This run uses the ASAP7 PDK with modified .lib files. The gates' delay, capacitance and power values were changed, so the results differ from those of the original ASAP7. The other PDK files (.lef, .gds, wire RC) are unchanged.

## src/rtl/uart_pkg.sv

```systemverilog
// Shared UART definitions: FSM state encodings, oversampling constants and
// the 2-of-3 vote helper used by the optional majority sampler.
package uart_pkg;

    typedef enum logic [1:0] {
        IDLE  = 2'd0,
        START = 2'd1,
        DATA  = 2'd2,
        STOP  = 2'd3
    } uart_state_e;

    localparam int unsigned OVERSAMPLE = 16;
    localparam int unsigned START_MID  = 7;

    function automatic logic maj3(input logic [2:0] v);
        return (v[0] & v[1]) | (v[0] & v[2]) | (v[1] & v[2]);
    endfunction

endpackage

```

## src/rtl/uart_rx_sync.sv

```systemverilog
// Two-flop synchronizer for the asynchronous rx pad plus a falling-edge
// detector. Every flop resets to the idle-high line level so that no
// spurious edge appears when reset is released.
module uart_rx_sync (
    input  logic clk,
    input  logic resetn,
    input  logic rx,
    output logic rxS,
    output logic fallEdge
);

    logic meta_q;
    logic sync_q;
    logic prev_q;

    // Synchronizer chain plus one delay flop for edge detection.
    always_ff @(posedge clk or negedge resetn) begin
        if (!resetn) begin
            meta_q <= 1'b1;
            sync_q <= 1'b1;
            prev_q <= 1'b1;
        end else begin
            meta_q <= rx;
            sync_q <= meta_q;
            prev_q <= sync_q;
        end
    end

    assign rxS      = sync_q;
    assign fallEdge = prev_q & ~sync_q;

endmodule

```

## src/rtl/uart_rx.sv

```systemverilog
// Oversampling UART receiver (start bit, dBits data bits LSB first, stop).
// Uses the shared 16x baud tick sTick; one rxDone pulse per frame.
// Optional build macro UART_RX_MAJORITY_EN: each sample becomes a 2-of-3
// vote over the last three sTick samples of the bit; timing is unchanged.
module uart_rx
    import uart_pkg::*;
#(
    parameter int unsigned dBits   = 8,
    parameter int unsigned sbTicks = 16
) (
    input  logic             clk,
    input  logic             resetn,
    input  logic             sTick,
    input  logic             rx,
    output logic [dBits-1:0] dataOut,
    output logic             rxDone,
    output logic             frameErr
);

    localparam int unsigned NW = $clog2(dBits);

    logic rxS;
    logic fallEdge;

    uart_rx_sync u_sync (
        .clk      (clk),
        .resetn   (resetn),
        .rx       (rx),
        .rxS      (rxS),
        .fallEdge (fallEdge)
    );

    uart_state_e      state_q, state_d;
    logic [3:0]       s_q, s_d;
    logic [NW-1:0]    n_q, n_d;
    logic [dBits-1:0] sh_q, sh_d;
    logic [dBits-1:0] data_q, data_d;
    logic             done_q, done_d;
    logic             err_q, err_d;
    logic             sample;

`ifdef UART_RX_MAJORITY_EN
    logic [2:0] vote_q, vote_d;

    // Vote over the two previous tick samples and the current one.
    assign sample = maj3({vote_q[1:0], rxS});
`else
    assign sample = rxS;
`endif

    // Next-state, counter, shift and output-register logic.
    always_comb begin
        state_d = state_q;
        s_d     = s_q;
        n_d     = n_q;
        sh_d    = sh_q;
        data_d  = data_q;
        err_d   = err_q;
        done_d  = 1'b0;

        case (state_q)
            IDLE: begin
                if (fallEdge) begin
                    s_d     = 4'd0;
                    state_d = START;
                end
            end
            START: begin
                if (sTick) begin
                    if (s_q == 4'(START_MID)) begin
                        if (!sample) begin
                            s_d     = 4'd0;
                            n_d     = '0;
                            state_d = DATA;
                        end else begin
                            // Start bit did not hold low: treat as a glitch.
                            state_d = IDLE;
                        end
                    end else begin
                        s_d = s_q + 4'd1;
                    end
                end
            end
            DATA: begin
                if (sTick) begin
                    if (s_q == 4'(OVERSAMPLE - 1)) begin
                        s_d  = 4'd0;
                        sh_d = {sample, sh_q[dBits-1:1]};
                        if (n_q == NW'(dBits - 1)) begin
                            state_d = STOP;
                        end else begin
                            n_d = n_q + 1'b1;
                        end
                    end else begin
                        s_d = s_q + 4'd1;
                    end
                end
            end
            STOP: begin
                if (sTick) begin
                    if (s_q == 4'(sbTicks - 1)) begin
                        data_d  = sh_q;
                        err_d   = ~sample;
                        done_d  = 1'b1;
                        state_d = IDLE;
                    end else begin
                        s_d = s_q + 4'd1;
                    end
                end
            end
            default: state_d = IDLE;
        endcase
    end

`ifdef UART_RX_MAJORITY_EN
    // Shift in one sample per tick while busy; clear on every state entry.
    always_comb begin
        vote_d = vote_q;
        if (sTick && state_q != IDLE) begin
            vote_d = {vote_q[1:0], rxS};
        end
        if (state_d != state_q) begin
            vote_d = 3'b000;
        end
    end

    // Vote register.
    always_ff @(posedge clk or negedge resetn) begin
        if (!resetn) begin
            vote_q <= 3'b000;
        end else begin
            vote_q <= vote_d;
        end
    end
`endif

    // Receiver state and registered outputs.
    always_ff @(posedge clk or negedge resetn) begin
        if (!resetn) begin
            state_q <= IDLE;
            s_q     <= 4'd0;
            n_q     <= '0;
            sh_q    <= '0;
            data_q  <= '0;
            done_q  <= 1'b0;
            err_q   <= 1'b0;
        end else begin
            state_q <= state_d;
            s_q     <= s_d;
            n_q     <= n_d;
            sh_q    <= sh_d;
            data_q  <= data_d;
            done_q  <= done_d;
            err_q   <= err_d;
        end
    end

    assign dataOut  = data_q;
    assign rxDone   = done_q;
    assign frameErr = err_q;

endmodule

```

## config.mk

```make
export PLATFORM = asap7
export DESIGN_NAME = uart_rx
export DESIGN_NICKNAME = d
export VERILOG_FILES = /design/src/rtl/uart_pkg.sv /design/src/rtl/uart_rx_sync.sv /design/src/rtl/uart_rx.sv
export SDC_FILE = /design/constraint.sdc
export NUM_CORES = 1
export LEC_CHECK = 0
export BUFFER_PORTS_ARGS = -buffer_cell BUFx2_ASAP7_75t_R
export CORE_MARGIN = 1.2
export CORE_UTILIZATION = 56
export CORNER = TC
export DETAILED_ROUTE_END_ITERATION = 10
export PLACE_DENSITY = 0.8
export SETUP_SLACK_MARGIN = 20.0
export SLEW_MARGIN = 0
export SYNTH_ARGS = -nofsm -noshare
export SYNTH_HDL_FRONTEND = slang
export SYNTH_SLANG_ARGS = --single-unit
export TC_NLDM_LIB_FILES = /design/modified/asap7sc7p5t_AO_RVT_TT_nldm_211120.lib /design/modified/asap7sc7p5t_INVBUF_RVT_TT_nldm_220122.lib /design/modified/asap7sc7p5t_OA_RVT_TT_nldm_211120.lib /design/modified/asap7sc7p5t_SIMPLE_RVT_TT_nldm_211120.lib /design/modified/asap7sc7p5t_SEQ_RVT_TT_nldm_220123.lib
```

## constraint.sdc

```tcl
# times in ps, capacitances in fF
create_clock -name clk -period 420 [get_ports clk]
set_input_delay 63 -clock clk [delete_from_list [all_inputs] [get_ports clk]]
set_output_delay 63 -clock clk [all_outputs]
set_load 0.5 [all_outputs]
```

## asap7_excerpts/config.mk

```make
# Some lines of asap7/config.mk
# The design's config.mk overrides what is set with ?=.
export DONT_USE_CELLS          = *x1p*_ASAP7* *xp*_ASAP7*
export DONT_USE_CELLS          += SDF* ICG*
export MIN_ROUTING_LAYER       ?= M2
export MIN_CLK_ROUTING_LAYER   ?= M4
export MAX_ROUTING_LAYER       ?= M7
```

## asap7_excerpts/tech.lef

```lef
# Some lines of asap7/lef/asap7_tech_1x_201209.lef
LAYER M1
  TYPE ROUTING ;
  DIRECTION VERTICAL ;
  PITCH 0.036 ;
  WIDTH 0.018 ;
END M1
LAYER M2
  TYPE ROUTING ;
  DIRECTION HORIZONTAL ;
  WIDTH 0.018 ;
  PITCH 0.045 0.036 ;
END M2
LAYER M3
  TYPE ROUTING ;
  DIRECTION VERTICAL ;
  PITCH 0.036 ;
  WIDTH 0.018 ;
END M3
LAYER M4
  TYPE ROUTING ;
  DIRECTION HORIZONTAL ;
  PITCH 0.048 ;
  WIDTH 0.024 ;
END M4
LAYER M5
  TYPE ROUTING ;
  DIRECTION VERTICAL ;
  PITCH 0.048 ;
  WIDTH 0.024 ;
END M5
LAYER M6
  TYPE ROUTING ;
  DIRECTION HORIZONTAL ;
  PITCH 0.064 ;
  WIDTH 0.032 ;
END M6
LAYER M7
  TYPE ROUTING ;
  DIRECTION VERTICAL ;
  PITCH 0.064 ;
  WIDTH 0.032 ;
  TYPE ROUTING ;
  DIRECTION VERTICAL ;
END M7
# Some lines of asap7/lef/asap7sc7p5t_28_R_1x_220121a.lef
SITE asap7sc7p5t
  CLASS CORE ;
  SIZE 0.054 BY 0.270 ;
END asap7sc7p5t
```

## asap7_excerpts/setRC.tcl

```tcl
# Some lines of asap7/setRC.tcl
# Resistance in kohm and capacitance in fF, per um of wire. Final timing uses extracted values instead.
set_layer_rc -layer M2 -resistance 4.62311E-02 -capacitance 1.84542E-01
set_layer_rc -layer M3 -resistance 3.63251E-02 -capacitance 1.53955E-01
set_layer_rc -layer M4 -resistance 2.03083E-02 -capacitance 1.89434E-01
set_layer_rc -layer M5 -resistance 1.93005E-02 -capacitance 1.71593E-01
set_layer_rc -layer M6 -resistance 1.18619E-02 -capacitance 1.76146E-01
set_layer_rc -layer M7 -resistance 1.25311E-02 -capacitance 1.47030E-01
set_wire_rc -signal -resistance 3.23151E-02 -capacitance 1.73323E-01
set_wire_rc -clock -resistance 5.13971E-02 -capacitance 1.44549E-01
```

## asap7_excerpts/modified/cells.lib

```liberty
/* Modified .lib (not the original ASAP7 values) */
/* An excerpt, not the whole library; the values are the modified ones that the flow read. Cells:
   for some kinds of gate, the type with the most instances after synthesis of the first run. It
   also covers part of the worst setup path after synthesis of the first run. Some of that path's
   arcs have their delay table, with only the index points near the path's slews and loads. Where
   several tables fit an arc's edges, the slowest sets its delay; tables that set no delay on this
   path are left out. The other tables are samples, cut to their first index points. All files have
   the units and conditions of the first. Everything else is left out. */
/* /design/modified/asap7sc7p5t_AO_RVT_TT_nldm_211120.lib (modified) */
library (asap7sc7p5t_AO_RVT_TT_nldm_211120) {
  delay_model : table_lookup;
  capacitive_load_unit (1,ff);
  leakage_power_unit : "1pW";
  time_unit : "1ps";
  voltage_unit : "1V";
  input_threshold_pct_fall : 50;
  input_threshold_pct_rise : 50;
  nom_voltage : 0.7;
  output_threshold_pct_fall : 50;
  output_threshold_pct_rise : 50;
  slew_lower_threshold_pct_fall : 10;
  slew_lower_threshold_pct_rise : 10;
  slew_upper_threshold_pct_fall : 90;
  slew_upper_threshold_pct_rise : 90;
  lu_table_template (delay_template_7x7_x1) {
    variable_1 : input_net_transition;
    variable_2 : total_output_net_capacitance;
  }
  cell (AO21x1_ASAP7_75t_R) {
    area : 0.08748;
    leakage_power () {
      value : 137.106;
    }
    pin (Y) {
      direction : output;
      function : "(A1 * A2) + (B)";
      max_capacitance : 46.08;
      timing () {
        related_pin : "A1";
        timing_sense : positive_unate;
        timing_type : combinational;
        cell_rise (delay_template_7x7_x1) {
          index_1 ("5, 10, 20");
          index_2 ("0.72, 1.44, 2.88");
          values ( \
            "20.0259, 23.9565, 31.0987", \
            "21.3566, 25.2852, 32.421", \
            "23.8008, 27.7337, 34.8839" \
          );
        }
      }
    }
    pin (A1) {
      direction : input;
      capacitance : 0.43926;
    }
    pin (A2) {
      direction : input;
      capacitance : 0.450316;
    }
    pin (B) {
      direction : input;
      capacitance : 0.450882;
    }
  }
}
/* /design/modified/asap7sc7p5t_INVBUF_RVT_TT_nldm_220122.lib (modified) */
library (asap7sc7p5t_INVBUF_RVT_TT_nldm_211120) {
  lu_table_template (delay_template_7x7_x1) {
    variable_1 : input_net_transition;
    variable_2 : total_output_net_capacitance;
  }
  power_lut_template (power_template_7x7_x1) {
    variable_1 : input_transition_time;
    variable_2 : total_output_net_capacitance;
  }
  cell (BUFx6f_ASAP7_75t_R) {
    area : 0.1458;
    leakage_power () {
      value : 290.583;
    }
    pin (Y) {
      direction : output;
      function : "A";
      max_capacitance : 184.32;
      timing () {
        related_pin : "A";
        timing_sense : positive_unate;
        timing_type : combinational;
        cell_rise (delay_template_7x7_x1) {
          index_1 ("10, 20");
          index_2 ("2.88, 5.76");
          values ( \
            "28.899, 33.1521", \
            "34.7169, 38.9527" \
          );
        }
        cell_fall (delay_template_7x7_x1) {
          index_1 ("20, 40");
          index_2 ("2.88, 5.76, 11.52");
          values ( \
            "37.4183, 41.3229, 47.9542", \
            "48.0017, 52.1, 58.9618" \
          );
        }
      }
      internal_power () {
        related_pin : "A";
        rise_power (power_template_7x7_x1) {
          index_1 ("5, 10");
          index_2 ("2.88, 5.76");
          values ( \
            "0.530762, 0.554805", \
            "0.519836, 0.542152" \
          );
        }
      }
    }
    pin (A) {
      direction : input;
      capacitance : 0.92621;
    }
  }
  cell (INVx1_ASAP7_75t_R) {
    area : 0.04374;
    leakage_power () {
      value : 79.2961;
    }
    pin (Y) {
      direction : output;
      function : "!A";
      max_capacitance : 46.08;
      timing () {
        related_pin : "A";
        timing_sense : negative_unate;
        timing_type : combinational;
        cell_rise (delay_template_7x7_x1) {
          index_1 ("5, 10, 20");
          index_2 ("0.72, 1.44, 2.88");
          values ( \
            "7.73601, 11.0222, 17.4446", \
            "9.74328, 13.0098, 19.3904", \
            "12.9844, 17.1008, 23.7044" \
          );
        }
      }
    }
    pin (A) {
      direction : input;
      capacitance : 0.508341;
    }
  }
}
/* /design/modified/asap7sc7p5t_OA_RVT_TT_nldm_211120.lib (modified) */
library (asap7sc7p5t_OA_RVT_TT_nldm_211120) {
  lu_table_template (delay_template_7x7_x1) {
    variable_1 : input_net_transition;
    variable_2 : total_output_net_capacitance;
  }
  power_lut_template (power_template_7x7_x1) {
    variable_1 : input_transition_time;
    variable_2 : total_output_net_capacitance;
  }
  cell (OA21x2_ASAP7_75t_R) {
    area : 0.10206;
    leakage_power () {
      value : 190.27;
    }
    pin (Y) {
      direction : output;
      function : "(A1 * B) + (A2 * B)";
      max_capacitance : 92.16;
      internal_power () {
        related_pin : "B";
        when : "(!A1 * A2)";
        rise_power (power_template_7x7_x1) {
          index_1 ("5, 10, 20");
          index_2 ("1.44, 2.88");
          values ( \
            "0.288342, 0.302276", \
            "0.282195, 0.295709", \
            "0.275248, 0.281504" \
          );
        }
      }
    }
    pin (A1) {
      direction : input;
      capacitance : 0.399372;
    }
    pin (A2) {
      direction : input;
      capacitance : 0.421122;
    }
    pin (B) {
      direction : input;
      capacitance : 0.412311;
    }
  }
  cell (OA22x2_ASAP7_75t_R) {
    area : 0.1458;
    pin (Y) {
      direction : output;
      function : "(A1 * B1) + (A1 * B2) + (A2 * B1) + (A2 * B2)";
      max_capacitance : 92.16;
      timing () {
        related_pin : "A1";
        timing_sense : positive_unate;
        timing_type : combinational;
        when : "(!A2 * B1 * !B2)";
        cell_rise (delay_template_7x7_x1) {
          index_1 ("20, 40");
          index_2 ("1.44, 2.88, 5.76");
          values ( \
            "36.66, 41.6735, 50.3443", \
            "44.4866, 49.5621, 58.2444" \
          );
        }
      }
    }
    pin (A1) {
      direction : input;
      capacitance : 0.394009;
    }
    pin (A2) {
      direction : input;
      capacitance : 0.421821;
    }
    pin (B1) {
      direction : input;
      capacitance : 0.360109;
    }
    pin (B2) {
      direction : input;
      capacitance : 0.399354;
    }
  }
}
/* /design/modified/asap7sc7p5t_SIMPLE_RVT_TT_nldm_211120.lib (modified) */
library (asap7sc7p5t_SIMPLE_RVT_TT_nldm_211120) {
  lu_table_template (delay_template_7x7_x1) {
    variable_1 : input_net_transition;
    variable_2 : total_output_net_capacitance;
  }
  cell (AND2x2_ASAP7_75t_R) {
    area : 0.08748;
    leakage_power () {
      value : 161.769;
    }
    pin (Y) {
      direction : output;
      function : "(A * B)";
      max_capacitance : 92.16;
    }
    pin (A) {
      direction : input;
      capacitance : 0.352828;
    }
    pin (B) {
      direction : input;
      capacitance : 0.384215;
    }
  }
  cell (AND3x1_ASAP7_75t_R) {
    area : 0.08748;
    pin (Y) {
      direction : output;
      function : "(A * B * C)";
      max_capacitance : 46.08;
      timing () {
        related_pin : "B";
        timing_sense : positive_unate;
        timing_type : combinational;
        cell_rise (delay_template_7x7_x1) {
          index_1 ("10, 20");
          index_2 ("0.72, 1.44");
          values ( \
            "39.2832, 45.3779", \
            "42.9699, 49.0297" \
          );
        }
      }
    }
    pin (A) {
      direction : input;
      capacitance : 0.430521;
    }
    pin (B) {
      direction : input;
      capacitance : 0.403701;
    }
    pin (C) {
      direction : input;
      capacitance : 0.403172;
    }
  }
  cell (NAND2x1_ASAP7_75t_R) {
    area : 0.08748;
    leakage_power () {
      value : 111.307;
    }
    pin (Y) {
      direction : output;
      function : "(!A) + (!B)";
      max_capacitance : 46.08;
    }
    pin (A) {
      direction : input;
      capacitance : 0.712932;
    }
    pin (B) {
      direction : input;
      capacitance : 0.713038;
    }
  }
  cell (NAND2x2_ASAP7_75t_R) {
    area : 0.1458;
    pin (Y) {
      direction : output;
      function : "(!A) + (!B)";
      max_capacitance : 92.16;
      timing () {
        related_pin : "B";
        timing_sense : negative_unate;
        timing_type : combinational;
        cell_rise (delay_template_7x7_x1) {
          index_1 ("10, 20");
          index_2 ("1.44, 2.88");
          values ( \
            "15.3395, 19.8851", \
            "20.0417, 25.2098" \
          );
        }
      }
    }
    pin (A) {
      direction : input;
      capacitance : 1.38388;
    }
    pin (B) {
      direction : input;
      capacitance : 1.46845;
    }
  }
  cell (NOR2x1_ASAP7_75t_R) {
    area : 0.08748;
    leakage_power () {
      value : 91.9103;
    }
    pin (Y) {
      direction : output;
      function : "(!A * !B)";
      max_capacitance : 46.08;
      timing () {
        related_pin : "A";
        timing_sense : negative_unate;
        timing_type : combinational;
        cell_rise (delay_template_7x7_x1) {
          index_1 ("5, 10, 20");
          index_2 ("0.72, 1.44, 2.88");
          values ( \
            "11.5852, 15.0874, 21.9867", \
            "13.4621, 16.9919, 23.9271", \
            "16.4421, 20.3699, 27.3423" \
          );
        }
      }
    }
    pin (A) {
      direction : input;
      capacitance : 0.961306;
    }
    pin (B) {
      direction : input;
      capacitance : 0.976493;
    }
  }
  cell (OR2x2_ASAP7_75t_R) {
    area : 0.08748;
    leakage_power () {
      value : 237.294;
    }
    pin (Y) {
      direction : output;
      function : "(A) + (B)";
      max_capacitance : 92.16;
      timing () {
        related_pin : "B";
        timing_sense : positive_unate;
        timing_type : combinational;
        cell_rise (delay_template_7x7_x1) {
          index_1 ("10, 20");
          index_2 ("1.44, 2.88");
          values ( \
            "23.6942, 27.8767", \
            "27.7481, 31.8205" \
          );
        }
      }
    }
    pin (A) {
      direction : input;
      capacitance : 0.359769;
    }
    pin (B) {
      direction : input;
      capacitance : 0.369742;
    }
  }
  cell (TIEHIx1_ASAP7_75t_R) {
    area : 0.04374;
    leakage_power () {
      value : 1.2451;
    }
    pin (H) {
      direction : output;
      function : "1";
    }
  }
  cell (XNOR2x2_ASAP7_75t_R) {
    area : 0.16038;
    leakage_power () {
      value : 198.691;
    }
    pin (Y) {
      direction : output;
      function : "(A * B) + (!A * !B)";
      max_capacitance : 92.16;
      timing () {
        related_pin : "A";
        timing_sense : positive_unate;
        timing_type : combinational;
        when : "B";
        cell_rise (delay_template_7x7_x1) {
          index_1 ("5, 10");
          index_2 ("1.44, 2.88");
          values ( \
            "28.8239, 33.6883", \
            "30.3436, 35.2075" \
          );
        }
      }
    }
    pin (A) {
      direction : input;
      capacitance : 0.671132;
    }
    pin (B) {
      direction : input;
      capacitance : 0.64884;
    }
  }
}
/* /design/modified/asap7sc7p5t_SEQ_RVT_TT_nldm_220123.lib (modified) */
library (asap7sc7p5t_SEQ_RVT_TT_nldm_220123) {
  lu_table_template (delay_template_7x7) {
    variable_1 : input_net_transition;
    variable_2 : total_output_net_capacitance;
  }
  power_lut_template (passive_power_template_7x1) {
    variable_1 : input_transition_time;
  }
  cell (DFFASRHQNx1_ASAP7_75t_R) {
    area : 0.37908;
    leakage_power () {
      value : 427.061;
    }
    pin (QN) {
      direction : output;
      function : "IQN";
      max_capacitance : 46.08;
      timing () {
        related_pin : "CLK";
        timing_sense : non_unate;
        timing_type : rising_edge;
        cell_fall (delay_template_7x7) {
          index_1 ("5, 10");
          index_2 ("0.72, 1.44");
          values ( \
            "61.2101, 68.0156", \
            "63.2125, 70.0337" \
          );
        }
      }
    }
    pin (CLK) {
      direction : input;
      capacitance : 0.351803;
      internal_power () {
        when : "(!D * !RESETN * !SETN * !QN)";
        rise_power (passive_power_template_7x1) {
          index_1 ("5, 10, 20");
          values ( \
            "0.341778, 0.338058, 0.331812" \
          );
        }
      }
    }
    pin (D) {
      direction : input;
      capacitance : 0.426876;
    }
    pin (RESETN) {
      direction : input;
      capacitance : 0.56224;
    }
    pin (SETN) {
      direction : input;
      capacitance : 0.820382;
    }
    ff (IQN,IQNN) {
      clear : "!SETN";
      clocked_on : "CLK";
      next_state : "!D";
      preset : "!RESETN";
    }
  }
}
```

Results with the modified .lib:
======== After elaboration in Yosys (flattened, before gate mapping) ========
Cells that the tools add are included.
Widths: inputs -> output; s select.
operators by class
  add/sub/neg operators ................... 2
  equal/unequal tests ..................... 18
  mux-type cells .......................... 29
  bitwise gates (word level) .............. 2
  reductions and logical operators ........ 7
operators by type and width
  operator             number
  $mux 4               8
  $ne 2x2->1 const B   11
  $mux 2               9
  $mux 3               6
  $pmux 4 s4           1
  $pmux 2 s4           1
  $reduce_and 8->1     1
  $reduce_and 7->1     1
  $pmux 3 s2           1
  $reduce_and 3->1     2
  $reduce_and 6->1     1
  $add 4x1->4 const B  1
  $eq 2x2->1 const B   2
  $eq 4x3->1 const B   1
  $eq 4x4->1 const B   1
  $add 3x1->3 const B  1
  $eq 3x3->1 const B   1
  $mux 1               3
  $ne 3x3->1 const B   1
  $eq 2x1->1 const B   1
  $logic_not 2->1      1
  $reduce_bool 2->1    1
  $and 1x1->1          1
  $not 1->1            1
word-level totals
  flip-flop bits (word level) ............. 30
  bits of input ports ..................... 4
  output and inout bits ................... 10
  logic and storage cells ................. 68

======== Longest topological paths before layout ========
Gate-level depths: netlist of the first run.
  depth in word-level cells ............... 5
  depth in mapped cells ................... 8
  depth with buffers taken out ............ 6

======== Modules after synthesis ========
Synthesis of the first run repeated with hierarchy kept, for this count alone.
unflattened totals
  cell total of the unflattened synthesis .. 161
  area total of the unflattened synthesis .. 23.270 sq um
by module, submodules not included
  module        times used  cells an instance  area each (sq um)  sequential area each (sq um)
  uart_rx       1           154                21.812             10.235
  uart_rx_sync  1           7                  1.458              1.137

======== Worst setup path before layout of the first run ========
Ideal clock, no wire load.
  kind .................................... register -> register
  start point ............................. register state_q[1]
  end point ............................... register s_q[1]
  library setup time ...................... 22.1 ps
  data arrival time ....................... 332.6 ps
  required time ........................... 397.9 ps
  path slack .............................. 65.4 ps
  stages on the path, launching flop included .. 9
  cell sequence ........................... DFFASRHQNx1 BUFx6f NAND2x2 AND2x2 OA22x2 BUFx6f AND3x1 OR2x2 BUFx6f
between the ends
  longest elaborated chain between the ends .. 3
  elaborated cells between the ends (all ways) .. 12
  classes of those cells .................. 9 x eq/ne; 1 x mux; 2 x reduce/logical
RTL lines
  item                                                       line            source
  start, declared                                            uart_rx.sv:33   uart_state_e state_q, state_d;
  start signal, assigned                                     uart_rx.sv:148  state_q <= state_d;
  $eq 2x1->1 (tied with other cells)                         uart_rx.sv:61   case (state_q)
  $ne 3x3->1 (no line) / $ne 2x2->1 (equally long branches)  n/a
  $reduce_and 6->1 (no line)                                 n/a
  end signal, assigned                                       uart_rx.sv:141  s_q <= 4'd0;
  end signal, assigned                                       uart_rx.sv:149  s_q <= s_d;
  end, declared                                              uart_rx.sv:34   logic [3:0] s_q, s_d;
Parallel ways exist; a longest one is shown, timed or not.
A chain may end at the register's enable or synchronous reset.

======== Final worst setup path of the first run ========
Same ends and word-level chain as after synthesis.

======== Use of the excerpt's cells after synthesis of the first run ========
cells by type
  cell                           number  area (sq um)
  DFFASRHQNx1                    30      11.372
  INVx1                          19      0.831
  BUFx6f                         15      2.187
  OA21x2                         14      1.429
  AND2x2                         12      1.050
  NAND2x1                        11      0.962
  AO21x1                         10      0.875
  AND3x1                         5       0.437
  NOR2x1                         5       0.437
  OR2x2                          4       0.350
  NAND2x2                        2       0.292
  XNOR2x2                        1       0.160
  OA22x2                         1       0.146
  TIEHIx1                        1       0.044
  types not in the excerpt (15)  29      3.470
  all cells                      159     24.042

======== Cell delays on the worst setup path before layout of the first run ========
Ideal clock, no wire load.
launch
  kind .................................... register -> register
  launch clock arrival .................... 0.0 ps
arc by arc
  cell         pins       edges         slew at the input (ps)  fanout  load (fF)  cell delay (ps)  arrival at the output (ps)
  DFFASRHQNx1  CLK to QN  rise to fall  0.0                     1       0.93       61.2             61.2
  BUFx6f       A to Y     fall to fall  27.0                    9       5.38       44.6             105.7
  NAND2x2      B to Y     fall to rise  19.9                    4       1.60       20.6             126.3
  AND2x2       B to Y     rise to rise  36.3                    3       1.67       47.0             173.2
  OA22x2       A1 to Y    rise to rise  22.0                    1       0.93       35.6             208.9
  BUFx6f       A to Y     rise to rise  14.0                    6       4.21       33.2             242.1
  AND3x1       B to Y     rise to rise  18.7                    1       0.37       39.5             281.6
  OR2x2        B to Y     rise to rise  17.2                    1       0.93       25.1             306.8
  BUFx6f       A to Y     rise to rise  10.9                    1       0.43       25.8             332.6
at the end point
  data arrival time ....................... 332.6 ps
  required time ........................... 397.9 ps
  path slack .............................. 65.4 ps

Results with the modified .lib:
==> flow_metrics.py, run 1 <==
metrics = {
    "synthesis": {
        "synth_ff_type": "DFFASRHQNx1",
        "syn_area_um2": 24.0,
        "yosysMostFrequentCell": "DFFASRHQNx1",
        "netlist_instances": 159,
        "synth-seq-cells": 30,
        "synth_top_area_share_pct": 47.3,
        "ys_warn_count": 1,
        "ys_async_sr_fraction_pct": 100,
        "yosysUniqueCellTypes": 29,
        "ys_top_cells_by_count": "30 x DFFASRHQNx1, 19 x INVx1, 15 x BUFx6f",
        "syn_avg_cell_area_um2": 0.151,
        "ys_top_cells_by_area": "DFFASRHQNx1 47%, BUFx6f 9.1%, OA21x2 5.9%",
        "yosysSeqAreaShare_pct": 47.3,
        "yosysTopAreaCell": "DFFASRHQNx1",
    },
    "power_and_ir_drop": {
        "powerDensity_nw_per_um2": 11000,
        "sw_frac_of_total_pct": 26.5,
        "peakVddDrop_v": 0.00355,
        "comb_power_share_pct": 36.9,
        "p_switching_uw": 74.8,
        "p_int_uw": 207,
        "leakagePower_nw": 20.5,
        "p_seq_share_pct": 47.0,
        "clock_power_share_pct": 16.1,
        "finalPower_uw": 282,
    },
    "drt": {
        "post_drt_via_cell_ratio": 5.63,
        "vias": 1328,
        "drc": 0,
        "wirelength_m2_um": 124,
        "ant_nets": 0,
        "firstDrtPassIters": 3,
        "drt_wl_total_um": 317,
        "routed-wl-m4_um": 22,
        "m3_length_um": 162,
        "drtIter0Drc": 10,
        "wire_per_inst_um": 1.34,
    },
    "sta": {
        "rsz0062_at_grt": "no",
        "setup_viol": 0,
        "tns_ps": 0,
        "relSlewSlack_pct": 42.7,
        "period_needed_ps": 340,
        "period_share_pct": 80.9,
        "fin_skew_ps": 5.79,
        "clock.fmax_ghz": 2.94,
        "maxSlewViolCount": 0,
        "tightest_slew_ps": 183,
        "hold_ws_ps": 7.83,
        "finalHoldViolCount": 0,
    },
    "cts": {
        "cts_root_buffer": "BUFx2",
        "clkTransAtPathRegs_ps": 43,
        "tritoncts": "built",
        "cts_buffer_depth": 2,
        "clock-sinks": 30,
        "numCtsBuffers": 5,
        "clk_latency_ps": 87,
        "cts.htree.levels": 2,
        "cts-resized-gates": 0,
    },
    "layout": {
        "seqCellArea_um2": 11.4,
        "multiInputGateArea_um2": 8.88,
        "layout-drive-gt1-share_pct": 33.7,
        "fin_area_um2": 25.6,
        "diodes": 0,
        "nets": 194,
        "fillers": 207,
        "synthToLayoutAreaGrowth_pct": 6.67,
    },
    "placement": {
        "place_area_um2": 25.0,
        "dp_hpwl_um": 236,
        "gp_congestion": 0.502,
        "numPortBuffers": 13,
    },
    "grt": {
        "grt_overflow": 0,
        "grt_pass1_vias": 1271,
        "grt_first_pass_wirelength_um": 558,
        "grt_use_total_pct": 5.50,
        "grt_start_max_net_pins": 31,
    },
    "die": {
        "dieArea_um2": 80.1,
        "rows": 23,
        "die_w_um": 8.95,
        "ioPinCount": 14,
        "die_y_um": 8.95,
        "coreArea_um2": 40.2,
        "start_util_pct": 59.7,
    },
    "critical_path": {
        "reg2reg_depth": 5,
        "crit_path_max_fanout": 9,
        "crit_required_ps": 490,
        "worstSetupPathType": "register to register",
        "r2r-end": "s_q[1]",
        "reg2reg_from": "state_q[1]",
        "startpoint_type": "register",
        "ff2ff_setup_slack_ps": 80,
        "worstPathArrival_ps": 409,
        "cp-end-kind": "register",
    },
    "run_status": {
        "outcome": "finished, final reports clean",
    },
    "run": {
        "drv_cap": 0,
    },
    "min_path": {
        "hp-class": "input port to asynchronous set/reset pin",
    },
}
## placed cells by master (no fill, tap or decap), types with 3 or more instances in the layout
master / n
AND2x2: 12
AND3x1: 5
AO21x1: 10
AOI21x1: 8
BUFx2: 19
DFFASRHQNx1: 30
INVx1: 19
NAND2x1: 11
NOR2x1: 5
OA21x2: 14
OR2x2: 4
OR3x1: 3
OR4x1: 3
TIEHIx1: 30
## cells by family after synthesis
| group | count (synthesis) | share of synthesized area, % |
|---|---|---|
| other cells | 1 | 0.182 |
| buf+inv | 41 | 15.6 |
| flops | 30 | 47.3 |
| compound gates | 38 | 16.9 |
| simple gates | 47 | 18.7 |
| xor+xnor | 2 | 1.33 |
## flip-flops by register name (all words and copies together), names as in the netlist
| signal | cells |
|---|---|
| rxDone | 1 |
| frameErr | 1 |
| n_q | 3 |
| u_sync.prev_q | 1 |
| sh_q | 8 |
| s_q | 4 |
| u_sync.meta_q | 1 |
| state_q | 2 |
| dataOut | 8 |
| u_sync.rxS | 1 |
## power by group through the flow
stage / logic, mW / clock network (mW) / registers [mW]
CTS: 0.104 / 0.0463 / 0.133
finish: 0.104 / 0.0454 / 0.133
global placement: 0.102 / 0 / 0.135
floorplan: 0.131 / 0 / 0.126
global route: 0.109 / 0.0490 / 0.134
detailed placement: 0.103 / 0 / 0.136
## stage by stage
stage	worst slack (ps)	utilization (%)	cells
CTS	80.9	63.7	236
global route	66.3	63.7	236
finish	80.1	63.7	236
floorplan	65.4	-	188
global placement	92.5	62.0	228
detailed placement	84.7	62.0	228
## final cells by class
type / instances / area share, %
Sequential cell: 30 / 44.3
Multi-Input combinational cell: 87 / 34.6
Tap cell: 46 / 5.23
Tie cell: 30 / 5.12
Timing Repair Buffer: 15 / 4.55
Inverter: 21 / 3.75
Clock buffer: 6 / 2.10
Clock inverter: 1 / 0.284
## critical path, stage by stage (launching register included)
cell	delay [ps]
DFFASRHQNx1	109
NAND2x2	38
AND2x2	50
OA22x2	49
AND3x1	48
OR2x2	26
## worst max-delay path by stage
stage / startpoint / to / depth (start not counted)
5_1_grt: s_q[0] / sh_q[4] / 5
2_1_floorplan: state_q[1] / s_q[1] / 8
6_report: state_q[1] / s_q[1] / 5
3_5_place_dp: s_q[0] / sh_q[6] / 5
4_1_cts: s_q[0] / sh_q[6] / 5
3_3_place_gp: s_q[0] / sh_q[6] / 5
## per-layer routing
metal	global-route usage, %	up-vias	part of all wire, %
M3	10.8	50	51
M5	2.01	0	2.2
M7	0	-	0
M2	11.8	737	39
M1	-	526	-
M6	0	0	0
M4	2.35	15	6.9
## repair_timing
action	4_1_cts	5_1_grt
endpoints found under the hold margin	1	0
setup buffers	0	0
hold buffers	1	0
No activity file was read; power rests on OpenSTA's default activity.
==> run 2, diff against run 1 <==
--- a/config.mk
+++ b/config.mk
@@ -5,9 +5,10 @@
 export SDC_FILE = /design/constraint.sdc
 export NUM_CORES = 1
 export LEC_CHECK = 0
+export ABC_AREA = 1
 export BUFFER_PORTS_ARGS = -buffer_cell BUFx2_ASAP7_75t_R
 export CORE_MARGIN = 1.2
-export CORE_UTILIZATION = 56
+export CORE_UTILIZATION = 54
 export CORNER = TC
 export DETAILED_ROUTE_END_ITERATION = 10
 export PLACE_DENSITY = 0.8
==> constraint.sdc (replaced) <==
# times in ps, capacitances in fF
create_clock -name clk -period 310 [get_ports clk]
set_input_delay 46.5 -clock clk [delete_from_list [all_inputs] [get_ports clk]]
set_output_delay 46.5 -clock clk [all_outputs]
set_load 0.5 [all_outputs]
Results with the modified .lib:
==> flow_metrics.py, run 2 <==
metrics = {
    "drt": {
        "wire_per_inst_um": 1.42,
        "drc": 0,
        "post_drt_via_cell_ratio": 5.79,
        "firstDrtPassIters": 2,
        "drt_wl_total_um": 409,
        "drtIter0Drc": 26,
        "vias": 1674,
        "ant_nets": 0,
    },
    "run": {
        "drv_cap": 0,
    },
    "critical_path": {
        "critical_path.slowest_cell": "DFFASRHQNx1",
        "cp-end-kind": "register",
        "worstPathArrival_ps": 392,
        "worstSetupPathType": "register to register",
        "cp_slowest_stage_delay_ps": 107,
        "crit_required_ps": 380,
        "startpoint": "state_q[1]",
        "reg2reg_from": "state_q[1]",
        "ff2ff_setup_slack_ps": -13,
        "cpMostUsedCell": "AOI21x1",
        "crit_path_max_fanout": 5,
        "startpoint_type": "register",
        "reg2reg_depth": 6,
        "r2r-end": "n_q[0]",
        "cp_cell_sequence": "BUFx6f -> NOR2x2 -> OAI21x1 -> AOI21x1 -> AND2x4 -> AOI21x1",
    },
    "synthesis": {
        "synth-seq-cells": 30,
        "netlist_instances": 177,
        "yosysUniqueCellTypes": 23,
        "yosysMostFrequentCell": "AOI21x1",
        "yosysTopAreaCell": "DFFASRHQNx1",
        "yosysSeqAreaShare_pct": 44.7,
        "synth_top_area_share_pct": 44.7,
        "ys_warn_count": 1,
        "syn_area_um2": 25.4,
        "ys_top_cells_by_count": "58 x AOI21x1, 34 x INVx1, 30 x DFFASRHQNx1",
        "ys_top_cells_by_area": "DFFASRHQNx1 45%, AOI21x1 27%, INVx1 5.8%",
        "ys_async_sr_fraction_pct": 100,
        "synth_ff_type": "DFFASRHQNx1",
        "syn_avg_cell_area_um2": 0.144,
    },
    "die": {
        "die_w_um": 9.26,
        "dieArea_um2": 85.8,
        "start_util_pct": 57.7,
        "ioPinCount": 14,
        "die_y_um": 9.26,
        "coreArea_um2": 44.1,
        "rows": 24,
    },
    "grt": {
        "grt_first_pass_wirelength_um": 723,
        "m2_usage_pct": 13.7,
        "grt_use_total_pct": 6.42,
        "gr-usage-m4_pct": 2.30,
        "grt_start_max_net_pins": 17,
        "m3_usage_pct": 13.2,
        "grt_busiest_layer": "M2",
        "grt_pass1_vias": 1626,
        "grt_overflow": 0,
    },
    "cts": {
        "numCtsBuffers": 5,
        "cts.htree.levels": 2,
        "clock-sinks": 30,
        "cts_root_buffer": "BUFx2",
        "clkTransAtPathRegs_ps": 43,
        "tritoncts": "built",
        "cts_buffer_depth": 2,
        "clk_latency_ps": 86,
    },
    "layout": {
        "finalNonFillerCells": 289,
        "final_util_pct": 72.9,
        "layout-drive-gt1-share_pct": 25.7,
        "mostFrequentLayoutCell": "AOI21x1",
        "diodes": 0,
        "mostFrequentLayoutCells": "58 x AOI21x1, 32 x INVx1, 30 x DFFASRHQNx1, 30 x TIEHIx1, 23 x BUFx2",
        "nets": 245,
        "synthToLayoutAreaGrowth_pct": 26.4,
    },
    "power_and_ir_drop": {
        "p_int_uw": 495,
        "comb_power_share_pct": 56.6,
        "leakagePower_nw": 23.4,
        "sw_frac_of_total_pct": 35.7,
        "clock_power_share_pct": 8.0,
        "p_switching_uw": 274,
        "peakVddDrop_v": 0.00437,
        "p_seq_share_pct": 35.4,
        "powerDensity_nw_per_um2": 23900,
    },
    "sta": {
        "period_needed_ps": 323,
        "tightest_slew_ps": 80.8,
        "tns_ps": -136,
        "clock.fmax_ghz": 3.10,
        "hold_ws_ps": 18.4,
        "finalHoldViolCount": 0,
        "relSlewSlack_pct": 74.7,
        "fin_skew_ps": 6.20,
        "period_share_pct": 104,
        "fin_ws_ps": -12.6,
        "rsz0062_at_grt": "yes",
        "maxSlewViolCount": 0,
        "setup_viol": 16,
    },
    "placement": {
        "numPortBuffers": 13,
        "dp_hpwl_um": 311,
        "gp_congestion": 0.527,
        "placed_cells": 271,
    },
    "run_status": {
        "violations": "setup timing",
        "outcome": "finished, violations left",
    },
    "min_path": {
        "hp-class": "input port to asynchronous set/reset pin",
    },
}
==> run 2: changes by cell type after synthesis, sizes merged, moves of 3 or more <==
cell / before / now
AOI21: 8 / 58
INV: 21 / 37
OA21: 14 / 0
BUF: 20 / 8
NOR2: 5 / 17
AND2: 12 / 3
AO21: 10 / 2
NAND2: 13 / 8
OR2: 4 / 0
OR4: 3 / 0
==> run 2: worst max path at each step <==
stage | end | cells past startpoint
finish | n_q[0] | 6
global route | s_q[0] | 7
global placement | n_q[0] | 6
detailed placement | n_q[0] | 6
CTS | n_q[0] | 6
floorplan | sh_q[7] | 7
==> run 2: kinds of logic (layout without fill, tap and decap cells) <==
logic type | after synthesis | in the layout | synth area share (%)
and+or+nand+nor | 38 | 38 | 15.1
AOI/OAI and AO/OA | 63 | 63 | 28.8
other | 1 | 30 | 0.172
buffers and inverters | 45 | 80 | 11.3
DFF | 30 | 30 | 44.7
==> run 2: metal layers <==
layer | part of all wire, % | wire length, um
M2 | 36 | 148
M3 | 54 | 219
M4 | 8.1 | 33
M5 | 2.2 | 9
M6 | 0 | 0
M7 | 0 | 0
==> run 2: area by class of cell <==
class,count,area [um^2]
repair buffers,36,4.05
clock buffers,6,0.539
well taps,48,1.40
fillers,213,11.9
clock inverters,1,0.0729
tie cells,30,1.31
flip-flops and latches,30,11.4
multi-input cells,101,11.6
inverters,37,1.81
==> run 2: what timing repair did <==
action | 4_1_cts | 5_1_grt
pin swaps | 7 | 13
gates resized for setup | 7 | 4
cloned | 1 | 0
endpoints found under the hold margin | 15 | 0
hold buffers | 5 | 0
endpoints found under the setup margin | 27 | 27
setup buffers | 3 | 2
==> run 2: per-stage QoR <==
| stage | power (mW) | area [um^2] | worst slack [ps] |
|---|---|---|---|
| 6_report | 0.769 | 32.1 | -12.6 |
| 5_1_grt | 0.803 | 32.1 | -28.5 |
| 4_1_cts | 0.752 | 31.5 | -14.7 |
| 3_5_place_dp | 0.673 | 29.8 | -14.5 |
| 3_3_place_gp | 0.664 | 29.8 | -3.65 |
| 2_1_floorplan | 0.596 | 26.9 | 10.0 |
==> run 2: power by group through the flow <==
stage / sequential [mW] / clock [mW] / combinational, mW
finish: 0.272 / 0.0613 / 0.436
global route: 0.276 / 0.0660 / 0.461
CTS: 0.273 / 0.0621 / 0.416
detailed placement: 0.283 / 0 / 0.390
global placement: 0.281 / 0 / 0.383
floorplan: 0.270 / 0 / 0.326
==> run 2: critical path: cells and delay by family, from the launching register on <==
family / cells / cell delay [ps]
AND/OR/NAND/NOR: 2 / 75
AO/OA/AOI/OAI: 3 / 68
buffers and inverters: 1 / 54
flip-flops: 1 / 107
